==> src/rtl/nx_node_ram_arbiter_if.sv <==
// Bundle of decoder, core and RAM port-B signals around nx_node_ram_arbiter.
// master = requesters plus RAM (the surrounding node), slave = the arbiter.
interface nx_node_ram_arbiter_if #(
  parameter int ADDR_W = 10,
  parameter int DATA_W = 32
);
  logic [ADDR_W-1:0] dec_addr;
  logic [DATA_W-1:0] dec_wr_data;
  logic [DATA_W-1:0] dec_wr_strb;
  logic              dec_valid;
  logic              dec_ready;
  logic [ADDR_W-1:0] core_addr;
  logic [DATA_W-1:0] core_wr_data;
  logic [DATA_W-1:0] core_wr_strb;
  logic              core_rd_en;
  logic              core_grant;
  logic [DATA_W-1:0] core_rd_data;
  logic              core_rd_valid;
  logic [ADDR_W-1:0] ram_addr;
  logic [DATA_W-1:0] ram_wr_data;
  logic [DATA_W-1:0] ram_wr_strb;
  logic              ram_en;
  logic [DATA_W-1:0] ram_rd_data;
  logic              idle;

  modport master (
    output dec_addr, dec_wr_data, dec_wr_strb, dec_valid,
    input  dec_ready,
    output core_addr, core_wr_data, core_wr_strb, core_rd_en,
    input  core_grant, core_rd_data, core_rd_valid,
    input  ram_addr, ram_wr_data, ram_wr_strb, ram_en,
    output ram_rd_data,
    input  idle
  );

  modport slave (
    input  dec_addr, dec_wr_data, dec_wr_strb, dec_valid,
    output dec_ready,
    input  core_addr, core_wr_data, core_wr_strb, core_rd_en,
    output core_grant, core_rd_data, core_rd_valid,
    output ram_addr, ram_wr_data, ram_wr_strb, ram_en,
    input  ram_rd_data,
    output idle
  );
endinterface

==> src/rtl/nx_node_ram_arbiter.sv <==
// Shares data-RAM port B between the decoder (queued writes) and the core
// (priority reads/writes), with starvation bound and read-after-write hazard check.
module nx_node_ram_arbiter #(
  parameter int ADDR_W       = 10,
  parameter int DATA_W       = 32,
  parameter int WQ_DEPTH     = 4,
  parameter int STARVE_LIMIT = 8
) (
  input logic                 i_clk,
  input logic                 i_rst,
  nx_node_ram_arbiter_if.slave bus
);
  localparam int PTR_W = $clog2(WQ_DEPTH);
  localparam int CNT_W = PTR_W + 1;
  localparam int SC_W  = $clog2(STARVE_LIMIT + 1);

  typedef enum logic [1:0] {SEL_IDLE, SEL_CORE, SEL_DRAIN} sel_e;

  logic [ADDR_W-1:0] q_addr [WQ_DEPTH];
  logic [DATA_W-1:0] q_data [WQ_DEPTH];
  logic [DATA_W-1:0] q_strb [WQ_DEPTH];
  logic [PTR_W-1:0]  wr_ptr, rd_ptr, offs;
  logic [CNT_W-1:0]  count;
  logic [SC_W-1:0]   starve_cnt;
  logic              rd_pend, idle_q;
  logic              core_req, hazard, q_empty, q_full, forced, push, pop;
  sel_e              sel;

  assign q_empty  = (count == '0);
  assign q_full   = (count == CNT_W'(WQ_DEPTH));
  assign core_req = bus.core_rd_en | (|bus.core_wr_strb);
  assign forced   = (starve_cnt == SC_W'(STARVE_LIMIT)) & ~q_empty;

  // Slot i holds a live entry when its distance from the head is below count.
  always_comb begin
    hazard = 1'b0;
    offs   = '0;
    for (int unsigned i = 0; i < WQ_DEPTH; i++) begin
      offs = PTR_W'(i) - rd_ptr;
      if ((CNT_W'(offs) < count) && (q_addr[i] == bus.core_addr)) hazard = 1'b1;
    end
  end

  always_comb begin
    sel = SEL_IDLE;
    if (i_rst) begin
      if (core_req && !hazard && !forced) sel = SEL_CORE;
      else if (!q_empty)                  sel = SEL_DRAIN;
    end
  end

  assign pop           = (sel == SEL_DRAIN);
  assign bus.dec_ready = i_rst & ~q_full;
  assign push          = bus.dec_valid & bus.dec_ready & (|bus.dec_wr_strb);

  always_comb begin
    bus.ram_addr    = '0;
    bus.ram_wr_data = '0;
    bus.ram_wr_strb = '0;
    bus.ram_en      = 1'b0;
    bus.core_grant  = 1'b0;
    case (sel)
      SEL_CORE: begin
        bus.ram_addr    = bus.core_addr;
        bus.ram_wr_data = bus.core_wr_data;
        bus.ram_wr_strb = bus.core_wr_strb;
        bus.ram_en      = 1'b1;
        bus.core_grant  = 1'b1;
      end
      SEL_DRAIN: begin
        bus.ram_addr    = q_addr[rd_ptr];
        bus.ram_wr_data = q_data[rd_ptr];
        bus.ram_wr_strb = q_strb[rd_ptr];
        bus.ram_en      = 1'b1;
      end
      default: ;
    endcase
  end

  always_ff @(posedge i_clk) begin
    if (push) begin
      q_addr[wr_ptr] <= bus.dec_addr;
      q_data[wr_ptr] <= bus.dec_wr_data;
      q_strb[wr_ptr] <= bus.dec_wr_strb;
    end
  end

  always_ff @(posedge i_clk) begin
    if (!i_rst) begin
      wr_ptr     <= '0;
      rd_ptr     <= '0;
      count      <= '0;
      starve_cnt <= '0;
      rd_pend    <= 1'b0;
      idle_q     <= 1'b1;
    end else begin
      if (push) wr_ptr <= wr_ptr + 1'b1;
      if (pop)  rd_ptr <= rd_ptr + 1'b1;
      count <= count + CNT_W'(push) - CNT_W'(pop);
      if (pop || q_empty)
        starve_cnt <= '0;
      else if (sel == SEL_CORE && starve_cnt != SC_W'(STARVE_LIMIT))
        starve_cnt <= starve_cnt + 1'b1;
      rd_pend <= (sel == SEL_CORE) & ~(|bus.core_wr_strb);
      idle_q  <= q_empty & ~rd_pend & ~bus.dec_valid & ~core_req;
    end
  end

  // Registered status is masked while reset is held so outputs read as reset values.
  assign bus.core_rd_valid = rd_pend & i_rst;
  assign bus.core_rd_data  = bus.ram_rd_data;
  assign bus.idle          = idle_q | ~i_rst;
endmodule

==> src/flat_wrapper.sv <==
// flat-port wrapper written by rule: the top's interface ports become plain ports
module nx_node_ram_arbiter_flat 
#(
  parameter int ADDR_W       = 10,
  parameter int DATA_W       = 32,
  parameter int WQ_DEPTH     = 4,
  parameter int STARVE_LIMIT = 8
)
  (i_clk, i_rst, bus_dec_addr, bus_dec_wr_data, bus_dec_wr_strb, bus_dec_valid, bus_dec_ready, bus_core_addr, bus_core_wr_data, bus_core_wr_strb, bus_core_rd_en, bus_core_grant, bus_core_rd_data, bus_core_rd_valid, bus_ram_addr, bus_ram_wr_data, bus_ram_wr_strb, bus_ram_en, bus_ram_rd_data, bus_idle);
  nx_node_ram_arbiter_if #(.ADDR_W(ADDR_W), .DATA_W(DATA_W)) bus_i ();
  input logic i_clk;
  input logic i_rst;
  input wire logic [$bits(bus_i.dec_addr)-1:0] bus_dec_addr;
  input wire logic [$bits(bus_i.dec_wr_data)-1:0] bus_dec_wr_data;
  input wire logic [$bits(bus_i.dec_wr_strb)-1:0] bus_dec_wr_strb;
  input wire logic [$bits(bus_i.dec_valid)-1:0] bus_dec_valid;
  output wire logic [$bits(bus_i.dec_ready)-1:0] bus_dec_ready;
  input wire logic [$bits(bus_i.core_addr)-1:0] bus_core_addr;
  input wire logic [$bits(bus_i.core_wr_data)-1:0] bus_core_wr_data;
  input wire logic [$bits(bus_i.core_wr_strb)-1:0] bus_core_wr_strb;
  input wire logic [$bits(bus_i.core_rd_en)-1:0] bus_core_rd_en;
  output wire logic [$bits(bus_i.core_grant)-1:0] bus_core_grant;
  output wire logic [$bits(bus_i.core_rd_data)-1:0] bus_core_rd_data;
  output wire logic [$bits(bus_i.core_rd_valid)-1:0] bus_core_rd_valid;
  output wire logic [$bits(bus_i.ram_addr)-1:0] bus_ram_addr;
  output wire logic [$bits(bus_i.ram_wr_data)-1:0] bus_ram_wr_data;
  output wire logic [$bits(bus_i.ram_wr_strb)-1:0] bus_ram_wr_strb;
  output wire logic [$bits(bus_i.ram_en)-1:0] bus_ram_en;
  input wire logic [$bits(bus_i.ram_rd_data)-1:0] bus_ram_rd_data;
  output wire logic [$bits(bus_i.idle)-1:0] bus_idle;
  assign bus_i.dec_addr = bus_dec_addr;
  assign bus_i.dec_wr_data = bus_dec_wr_data;
  assign bus_i.dec_wr_strb = bus_dec_wr_strb;
  assign bus_i.dec_valid = bus_dec_valid;
  assign bus_dec_ready = bus_i.dec_ready;
  assign bus_i.core_addr = bus_core_addr;
  assign bus_i.core_wr_data = bus_core_wr_data;
  assign bus_i.core_wr_strb = bus_core_wr_strb;
  assign bus_i.core_rd_en = bus_core_rd_en;
  assign bus_core_grant = bus_i.core_grant;
  assign bus_core_rd_data = bus_i.core_rd_data;
  assign bus_core_rd_valid = bus_i.core_rd_valid;
  assign bus_ram_addr = bus_i.ram_addr;
  assign bus_ram_wr_data = bus_i.ram_wr_data;
  assign bus_ram_wr_strb = bus_i.ram_wr_strb;
  assign bus_ram_en = bus_i.ram_en;
  assign bus_i.ram_rd_data = bus_ram_rd_data;
  assign bus_idle = bus_i.idle;
  nx_node_ram_arbiter #(.ADDR_W(ADDR_W), .DATA_W(DATA_W), .WQ_DEPTH(WQ_DEPTH), .STARVE_LIMIT(STARVE_LIMIT)) u_core (.i_clk(i_clk), .i_rst(i_rst), .bus(bus_i));
endmodule
==> config.mk <==
export PLATFORM = asap7
export DESIGN_NAME = nx_node_ram_arbiter_flat
export DESIGN_NICKNAME = d
export VERILOG_FILES = /design/src/rtl/nx_node_ram_arbiter_if.sv /design/src/rtl/nx_node_ram_arbiter.sv /design/src/flat_wrapper.sv
export SDC_FILE = /design/constraint.sdc
export NUM_CORES = 1
export LEC_CHECK = 0
export ABC_AREA = 0
export BUFFER_PORTS_ARGS = -buffer_cell BUFx2_ASAP7_75t_R
export CAP_MARGIN = 20
export CELL_PAD_IN_SITES_DETAIL_PLACEMENT = 1
export CELL_PAD_IN_SITES_GLOBAL_PLACEMENT = 1
export CORE_ASPECT_RATIO = 0.9
export CORE_MARGIN = 1.2
export CORE_UTILIZATION = 48
export CORNER = BC
export DETAILED_ROUTE_END_ITERATION = 16
export PLACE_DENSITY = 0.86
export SLEW_MARGIN = 10
export SYNTH_ARGS = -nofsm -noshare
export SYNTH_HDL_FRONTEND = slang
export SYNTH_SLANG_ARGS = --single-unit
==> constraint.sdc <==
# times in ps, capacitances in fF
create_clock -name i_clk -period 910 [get_ports i_clk]
set_clock_uncertainty 20 [all_clocks]
set_input_delay 136.5 -clock i_clk [delete_from_list [all_inputs] [get_ports i_clk]]
set_output_delay 136.5 -clock i_clk [all_outputs]
set_load 1 [all_outputs]
==> results.md, run 1 <==
- Post-CTS Setup Inserts: 0
- Outcome: complete, no violations
- Share of layout cells above drive strength 1: 22.92%
- Global route total overflow: 0
- Placer Congestion: 0.5765
- Synthesis-to-finish area growth: 7.665%
- Synth Flop Type: DFFHQNx1
- CTS tree: done
- CTS resizes: 0
- GRT Total Usage: 10.26%
- Final hold vios: 0
- Commonest non-fill, non-tap cell in the layout: AO21x1
- Startpoint types: primary input
- WL M4: 415 um
- Number of synthesized register bits: 311
- H-Tree Depth: 1
- Slew headroom: 28.82%
- Largest net degree at the start of global routing: 110
- Sequential Area: 90.73 um^2
- Drt pass-1 iters: 4
- Post-Syn Area: 224.8 um^2
- Port Buffer Count: 230
- CORE AREA: 460.4 um^2
- Worst min path class: reg -> reg
- Async set-or-reset flop fraction in the synthesized netlist: 0%
- Final HPWL DP: 3320 um
- Initial Util: 48.84%
- DR WL M3: 2370 um
- # clock sinks: 311
- Max Cap Viol: 0
- Netlist cell types: 34
- Cells after synthesis: 1,820
- Worst-Skew Late Latency: 68 ps
- M2 wire length: 2028 um
- Post-DRT Antenna Nets: 0
- Site Rows: 75
- Avg Cell Area, Syn: 0.1235 um^2
- Multi-input gate area: 113.1 um^2
- Final setup viols: 0
- Tcrit/Tclk final: 69.47%
- Setup TNS Final: 0 ps
- DR vias: 15,870
- Clock Pin Slew Worst Setup and Hold Paths: 19 ps
- Fin crit period: 632.2 ps
- CP Class: in -> out
- CTS Root Cell: BUFx8
- Static Leak: 146.3 nW
- Remaining DRCs: 0
- Max FO, Critical Path: 43
- Fillers: 3,192
- Ys Warns: 1
- Num CTS Buffers: 18
- Global-route wire length before repair: 7889 um
- Die Span X: 25.21 um
- DR vias/cell: 7.666
- Least-Margin Pin Slew: 227.8 ps
- Critical Path RT: 754 ps
- Die area: 578.2 um^2
- Detailed Route Iter0 Violations: 361
- RSZ-0062 raised after global routing: false
- Final max-slew violation count: 0
- Per-cell routed wire length: 2.441 um
- Final layout net count: 2,093
- Worst hold slack: 22.05 ps
- Arr. time, crit path: 476 ps
- Most frequent cells in the layout: AO21x1 (434), NOR2x1 (372), DFFHQNx1 (309)
- Wirelength, routed: 5053 um
- Achievable frequency: 1582 MHz
- Ant. Diodes: 0
- Final Worst Setup Slack: 277.8 ps
- PD cells: 7727 nW/um^2
- Io pins: 295
- Sequential fraction of the synthesis area: 40.33%
- # hold bufs at CTS: 0
- Pre-CTS WS: 277.9 ps
- Number of global-route vias before repair: 15,430
- Max Buffers Root-to-Sink: 3
- Die height: 22.93 um
- Syn nets: 2,005
- Crit. End Element: output pin
- Peak supply drop: 2178 uV
worst paths after layout:
path,start,to,slack [ps],cells after the start
min reg2reg,u_core.starve_cnt[3],u_core.starve_cnt[0],22,1
max reg2reg,u_core.count[1],u_core.count[2],454,11
max,bus_core_wr_strb[4],bus_ram_wr_strb[29],278,9
min,u_core.starve_cnt[3],u_core.starve_cnt[0],22,1
area by class of cell:
class                           instances  share of cell area (%)
Sequential cell                       311                   37.48
Tap cell                              150                   1.807
Clock buffer                           30                   3.174
Timing Repair Buffer                  245                   7.830
Multi-Input combinational cell       1172                   46.72
Clock inverter                          2                 0.09035
Inverter                              160                   2.897
state kept, by name (all words and copies together), names as in the netlist, named ones only:
name and count:
u_core.q_data 128, u_core.idle_q 1, u_core.q_addr 40, u_core.rd_pend 1
u_core.wr_ptr 2, u_core.rd_ptr 2, u_core.starve_cnt 4, u_core.q_strb 128
u_core.count 3
per-stage QoR:
step                std cells  cell area [um^2]  utilization [%]  power, mW
floorplan                1820             224.8                -      1.392
global placement         2036             233.5            50.73      1.450
detailed placement       2038             234.2            50.87      1.462
CTS                      2070             242.1            52.58      1.876
global route             2070             242.1            52.58      1.924
finish                   2070             242.1            52.58      1.870
where the power goes:
part	switching, mW	internal, mW
clock network	0.188	0.236
logic	0.184	0.311
registers	0.144	0.807
total	0.516	1.35
synthesized netlist by cell type, drive strengths merged, types with 6 or more instances:
library cell | number | area (um^2)
AO21 | 446 | 39.19
NOR2 | 372 | 32.54
DFFHQN | 311 | 90.69
BUF | 177 | 14.75
INV | 160 | 6.998
NAND2 | 80 | 6.998
OA211 | 76 | 8.865
AO32 | 74 | 8.631
XOR2 | 32 | 5.132
OR4 | 18 | 1.852
XNOR2 | 18 | 2.916
AND4 | 10 | 1.035
AND2 | 9 | 0.7873
AND5 | 7 | 0.8165
OR5 | 6 | 0.6998
worst max-delay path, stage by stage:
cell     delay [ps]
BUFx2            12
OR4x1            26
OR5x1            40
OR4x1            36
NAND3x1          20
NOR2x1           75
BUFx3            58
AO32x1           36
BUFx2            16
routing by layer:
layer	vias up	share of wire [%]	track usage, %
M7	-	0	0
M6	0	0.22	0.2233
M5	24	4.5	2.711
M4	224	8.2	2.538
M3	762	47	20.73
M2	8614	40	23.82
M1	6244	-	-
cells by family after synthesis:
logic type,Yosys count,share of synthesized area (%)
compound gates,605,25.71
simple gates,515,20.56
buf+inv,337,9.675
flops,311,40.33
xor+xnor,50,3.580
fa+ha+maj,2,0.1491
(Power assumes the default switching activity.)
==> inputs of run 2 (changes only) <==
ABC_AREA = 1   (was 0)
CORE_UTILIZATION = 41   (was 48)
PLACE_DENSITY = 0.78   (was 0.86)
clock period = 550 ps   (was 910 ps; I/O delays follow)
==> run 2 against run 1 <==
  * Register-to-register slack worse by 260 ps
  * Sequential share of layout area is 1.9 points lower
  * Final cell count is 2.9% higher
  * Die area rose by 20%
  * Synthesized area increased by 4.3%
  * Global-route usage fell by 1.2 points
  * Synthesized cell count fell by 0.38%
  * Worst hold slack got worse by 11 ps
  * Core utilization down 7.4 points
  * First-iteration DRC count increased by 1.4%
  * Combinational power increased by 43%
==> results.md, run 2 <==
- Avg Cell Area, Syn: 0.1294 um^2
- Max FO, Critical Path: 50
- Cells after synthesis: 1,813
- Peak supply drop: 4095 uV
- R2R depth: 9
- GRT Total Usage: 9.050%
- Netlist cell types: 30
- Achievable frequency: 1890 MHz
- Max Buffers Root-to-Sink: 3
- DR vias: 16,030
- Number of global-route vias before repair: 15,600
- Crit. End Element: output pin
- Simple-gate portion of the synthesized area: 21.57%
- Final layout net count: 2,095
- Pint: 2.116 mW
- Startpoint types: flop
- Net Sw Power: 0.8287 mW
- Wirelength, routed: 5349 um
- Commonest non-fill, non-tap cell in the layout: AO21x1
- Global route total overflow: 0
- M2 wire length: 2306 um
- WL M4: 370 um
- CTS Root Cell: BUFx8
- Num CTS Buffers: 18
- Worst min path class: in -> reg
- Instance area at placement: 246.1 um^2
- Static Leak: 155.6 nW
- Placer Congestion: 0.5466
- Io pins: 295
- Number of synthesized register bits: 311
- Outcome: complete, no violations
- Initial Util: 41.60%
- Worst-Skew Late Latency: 68 ps
- Synth cell count leaders: AO21x1 (447), DFFHQNx1 (311), NAND2x1 (264)
- Site Rows: 83
- Final hold vios: 0
- CORE AREA: 563.9 um^2
- Clock power frac: 24.7%
- Largest net degree at the start of global routing: 81
- Tcrit/Tclk final: 96.20%
- Post-DRT Antenna Nets: 0
- Part of the power in registers: 51.2%
- Logic pwr share: 24.1%
- Most common cell in the netlist: AO21x1
- Pre-CTS WS: 92.04 ps
- Largest regs: u_core.q_data x128, u_core.q_strb x128, u_core.q_addr x40
- Final Worst Setup Slack: 20.90 ps
- Ys Warns: 1
- Fraction of the mapped netlist area in adder cells: 0.08701%
- Per-cell routed wire length: 2.511 um
- Clock Pin Slew Worst Setup and Hold Paths: 16 ps
- Remaining DRCs: 0
- CP Class: reg -> out
- Main combinational cell family by area after synthesis: compound AO/OA/AOI/OAI gates
- Sequential fraction of the synthesis area: 38.66%
- Async set-or-reset flop fraction in the synthesized netlist: 0%
- Hold-critical path depth: 2
- RSZ-0062 raised after global routing: false
- Final HPWL DP: 3650 um
- Sw frac: 28.14%
- Synth top area cells: DFFHQNx1 (39%), AO21x1 (17%), NAND2x1 (9.8%)
- Finished Cell Area: 254.8 um^2
- Synth Flop Type: DFFHQNx1
- Final max-slew violation count: 0
- Die area: 692.9 um^2
- Ant. Diodes: 0
- CTS tree: done
- Max Cap Viol: 0
- Highest routed layer: M6
- Arr. time, crit path: 427 ps
- Share of the synthesized area in the top cell type: 38.66%
- DR WL M3: 2466 um
- Critical Path RT: 448 ps
- Final setup viols: 0
- Cell taking the most area after synthesis: DFFHQNx1
- Complex-gate fraction of the synthesized area: 29.45%
- Syn nets: 1,998
- Die height: 25.09 um
- PD cells: 11,560 nW/um^2
- Port Buffer Count: 230
- Setup TNS Final: 0 ps
- Synthesis-to-finish area growth: 8.602%
- Most frequent cells in the layout: AO21x1 (447), DFFHQNx1 (307), NAND2x1 (264)
- Fin crit period: 529.1 ps
- XOR/XNOR Fraction of Synth Area: 3.555%
- Post-Syn Area: 234.6 um^2
- Worst hold slack: 10.64 ps
- Slew headroom: 26.30%
- # clock sinks: 311
- Die Span X: 27.61 um
- Share of layout cells above drive strength 1: 20.29%
- Global-route wire length before repair: 8292 um
- DR vias/cell: 7.523
- Detailed Route Iter0 Violations: 366
- H-Tree Depth: 1
- Tot Pwr: 2.945 mW
- Drt pass-1 iters: 4
- Least-Margin Pin Slew: 235.8 ps
run 2: critical path, stage by stage (launching register included):
cell and delay (ps):
DFFHQNx1 74, INVx1 26, NOR2x1 17, AOI21x1 17, NOR3x1 12, NAND2x1 12
NAND3x1 9, OAI21x1 25, INVx2 33, BUFx6f 28, AO22x1 38, BUFx2 15
run 2: final cells by class:
class                      instances  area, um^2
fill                            3516       309.2
multi-input combinational       1297       128.3
sequential                       311       90.76
timing repair buffer             254       19.62
clock buffer                      27       7.742
tap                              208       6.065
inverter                          28       1.327
clock inverter                     5      0.9185
run 2: path summary, 6_finish.rpt:
path / start / endpoint / slack (ps)
max reg2reg: u_core.count[1] / u_core.q_data[3][29] / 197
min reg2reg: u_core.q_data[3][7] / u_core.q_data[3][7] / 14
max: u_core.rd_ptr[1] / bus_ram_wr_strb[6] / 21
min: bus_dec_wr_data[25] / u_core.q_data[0][25] / 11
run 2: cells by family after synthesis:
kind of cell / count (synthesis)
DFF: 311
AOI/OAI and AO/OA: 694
adders and majority gates: 1
and+or+nand+nor: 550
buffers and inverters: 205
xor gates and xnor gates: 52
run 2: metal layers:
metal | global-route usage (%) | vias to the layer above
M2 | 21.93 | 8898
M1 | - | 6245
M5 | 2.168 | 22
M6 | 0.08021 | 0
M7 | 0 | -
M3 | 17.76 | 660
M4 | 2.178 | 200
run 2: metrics by stage:
stage / util, % / std cells
4_1_cts: 45.17 / 2130
3_3_place_gp: 43.64 / 2098
6_report: 45.18 / 2130
3_5_place_dp: 43.64 / 2098
5_1_grt: 45.18 / 2130
2_1_floorplan: - / 1813
run 2: power by group through the flow:
stage	clock network, mW	logic, mW	registers (mW)
floorplan	0	0.619	1.51
global placement	0	0.699	1.53
detailed placement	0	0.709	1.54
CTS	0.735	0.713	1.51
global route	0.758	0.745	1.52
finish	0.727	0.709	1.51
run 2: what timing repair did:
action | CTS | global route
setup buffers | 0 | 0
hold buffers | 0 | 0
setup endpoints to repair | 0 | 16
resized for setup | 0 | 2
==> inputs of run 3 (changes only) <==
ABC_AREA = 0   (was 1)
CORE_UTILIZATION = 40   (was 41)
PLACE_DENSITY = 0.77   (was 0.78)
==> run 3 against run 2 <==
  * Worst hold slack got worse by 0.91 ps
  * Clock-buffer cell count unchanged
  * Sequential power increased by 4%
  * Power increased by 3.0%
  * Sequential cell count stayed put
  * Critical path depth decreased by 3
  * Critical path type unchanged
  * Largest cell class unchanged
  * Largest power group unchanged
  * Highest routed layer unchanged
==> results.md, run 3 (synthesis results as in run 1) <==
- Final layout net count: 2,111
- Initial Util: 40.71%
- Setup TNS Final: 0 ps
- Die area: 681.8 um^2
- Slew headroom: 32.96%
- Post-DRT Antenna Nets: 0
- Achievable frequency: 1991 MHz
- Hold-critical path depth: 2
- Largest regs: u_core.q_data x128, u_core.q_strb x128, u_core.q_addr x40
- Most frequent cells in the layout: AO21x1 (434), NOR2x1 (371), DFFHQNx1 (309)
- Drt pass-1 iters: 4
- Critical Path RT: 448 ps
- Clock power frac: 21.1%
- Max Buffers Root-to-Sink: 3
- CORE AREA: 552.3 um^2
- # clock sinks: 311
- CP Cell Sequence: NAND3x2 -> AND4x1 -> AND5x1 -> AO221x1 -> NOR2x2 -> BUFx6f -> AO32x1 -> BUFx2
- Number of global-route vias before repair: 15,540
- Final max-slew violation count: 0
- Arr. time, crit path: 400 ps
- Share of layout cells above drive strength 1: 23.53%
- Fin crit period: 502.3 ps
- Site Rows: 82
- Sw frac: 27.65%
- Num CTS Buffers: 18
- CTS tree: done
- Clock Pin Slew Worst Setup and Hold Paths: 16 ps
- CP delay by family, top: simple AND/OR/NAND/NOR gates
- Peak supply drop: 4158 uV
- RSZ-0062 raised after global routing: false
- Placer Congestion: 0.5559
- Static Leak: 146.5 nW
- Die height: 24.89 um
- Pre-CTS WS: 75.82 ps
- CP Class: reg -> out
- Die Span X: 27.39 um
- CTS Root Cell: BUFx8
- Largest net degree at the start of global routing: 75
- CP peak stage delay: 66 ps
- Global-route wire length before repair: 8068 um
- # hold bufs at CTS: 0
- Ant. Diodes: 0
- Logic pwr share: 27.0%
- Buf/Inv on CP: 2
- Slowest cell on the critical path: DFFHQNx1
- DR vias: 15,900
- H-Tree Depth: 1
- Net Sw Power: 0.8387 mW
- Max FO, Critical Path: 42
- WP depth: 8
- PD cells: 12,490 nW/um^2
- Part of the power in registers: 51.9%
- Remaining DRCs: 0
- Final Worst Setup Slack: 47.69 ps
- Worst min path class: in -> reg
- DR vias/cell: 7.576
- Post-CTS Setup Inserts: 0
- Final hold vios: 0
- Commonest non-fill, non-tap cell in the layout: AO21x1
- Io pins: 295
- GRT Total Usage: 8.985%
- Pint: 2.194 mW
- Worst-Skew Late Latency: 68 ps
- Per-cell routed wire length: 2.498 um
- Detailed Route Iter0 Violations: 376
- Synthesis-to-finish area growth: 8.041%
- Wirelength, routed: 5240 um
- Final HPWL DP: 3575 um
- Max Cap Viol: 0
- Port Buffer Count: 230
- Outcome: complete, no violations
- Startpoint types: flop
- Crit. End Element: output pin
- Final setup viols: 0
- Global route total overflow: 0
- Tcrit/Tclk final: 91.33%
- Least-Margin Pin Slew: 214.5 ps
- R2R depth: 12
- CTS resizes: 0
-- run 3: changes by cell type in the layout (fill, tap and decap cells not counted), sizes merged, moves of 9 or more --
| cell | previous run | this run |
|---|---|---|
| XNOR2 | 28 | 18 |
| INV | 31 | 161 |
| AO22 | 75 | 0 |
| AND4 | 1 | 10 |
| NOR2 | 234 | 372 |
| OA211 | 0 | 76 |
| OAI21 | 157 | 0 |
| NAND2 | 275 | 80 |
| AO32 | 0 | 74 |
| OR4 | 9 | 18 |
| BUF | 281 | 290 |
-- run 3: layer usage --
layer / vias to the layer above / GRT usage (%) / part of all wire, % / routed length [um]
M7: - / 0 / 0 / 0
M5: 25 / 2.450 / 4.8 / 254
M4: 248 / 1.906 / 7.1 / 373
M1: 6275 / - / - / -
M2: 8659 / 21.19 / 42 / 2200
M6: 0 / 0.1696 / 0.21 / 11
M3: 688 / 18.06 / 46 / 2400
-- run 3: layout make-up --
class / count / area (um^2)
Multi-Input combinational cell: 1172 / 113.2
Clock buffer: 27 / 6.809
Tap cell: 164 / 4.782
Timing Repair Buffer: 263 / 20.35
Sequential cell: 311 / 90.73
Fill cell: 3560 / 309.4
Inverter: 160 / 7.013
Clock inverter: 1 / 0.07290
-- run 3: power by group through the flow --
stage | combinational (mW) | sequential (mW) | clock [mW]
after floorplan | 0.723 | 1.58 | 0
after global placement | 0.804 | 1.60 | 0
after detailed placement | 0.814 | 1.60 | 0
after CTS | 0.820 | 1.58 | 0.649
after global routing | 0.862 | 1.59 | 0.673
final | 0.818 | 1.57 | 0.640
-- run 3: per-stage QoR --
step / hold WS, ps / std cells / utilization, % / power [mW] / cell area, um^2
floorplan: 24.20 / 1820 / - / 2.304 / 224.8
global placement: 25.71 / 2070 / 42.73 / 2.404 / 236.0
detailed placement: 25.22 / 2070 / 42.73 / 2.419 / 236.0
CTS: 6.228 / 2098 / 43.98 / 3.047 / 242.9
global route: 5.143 / 2098 / 43.98 / 3.125 / 242.9
finish: 9.731 / 2098 / 43.98 / 3.033 / 242.9
-- run 3: path summary, 6_finish.rpt --
kind	end	startpoint	slack (ps)
setup reg to reg	u_core.count[2]	u_core.count[1]	143
hold reg to reg	u_core.starve_cnt[0]	u_core.starve_cnt[3]	23
hold / removal	u_core.q_data[0][19]	bus_dec_wr_data[19]	10
setup / recovery	bus_ram_wr_strb[31]	u_core.count[1]	48
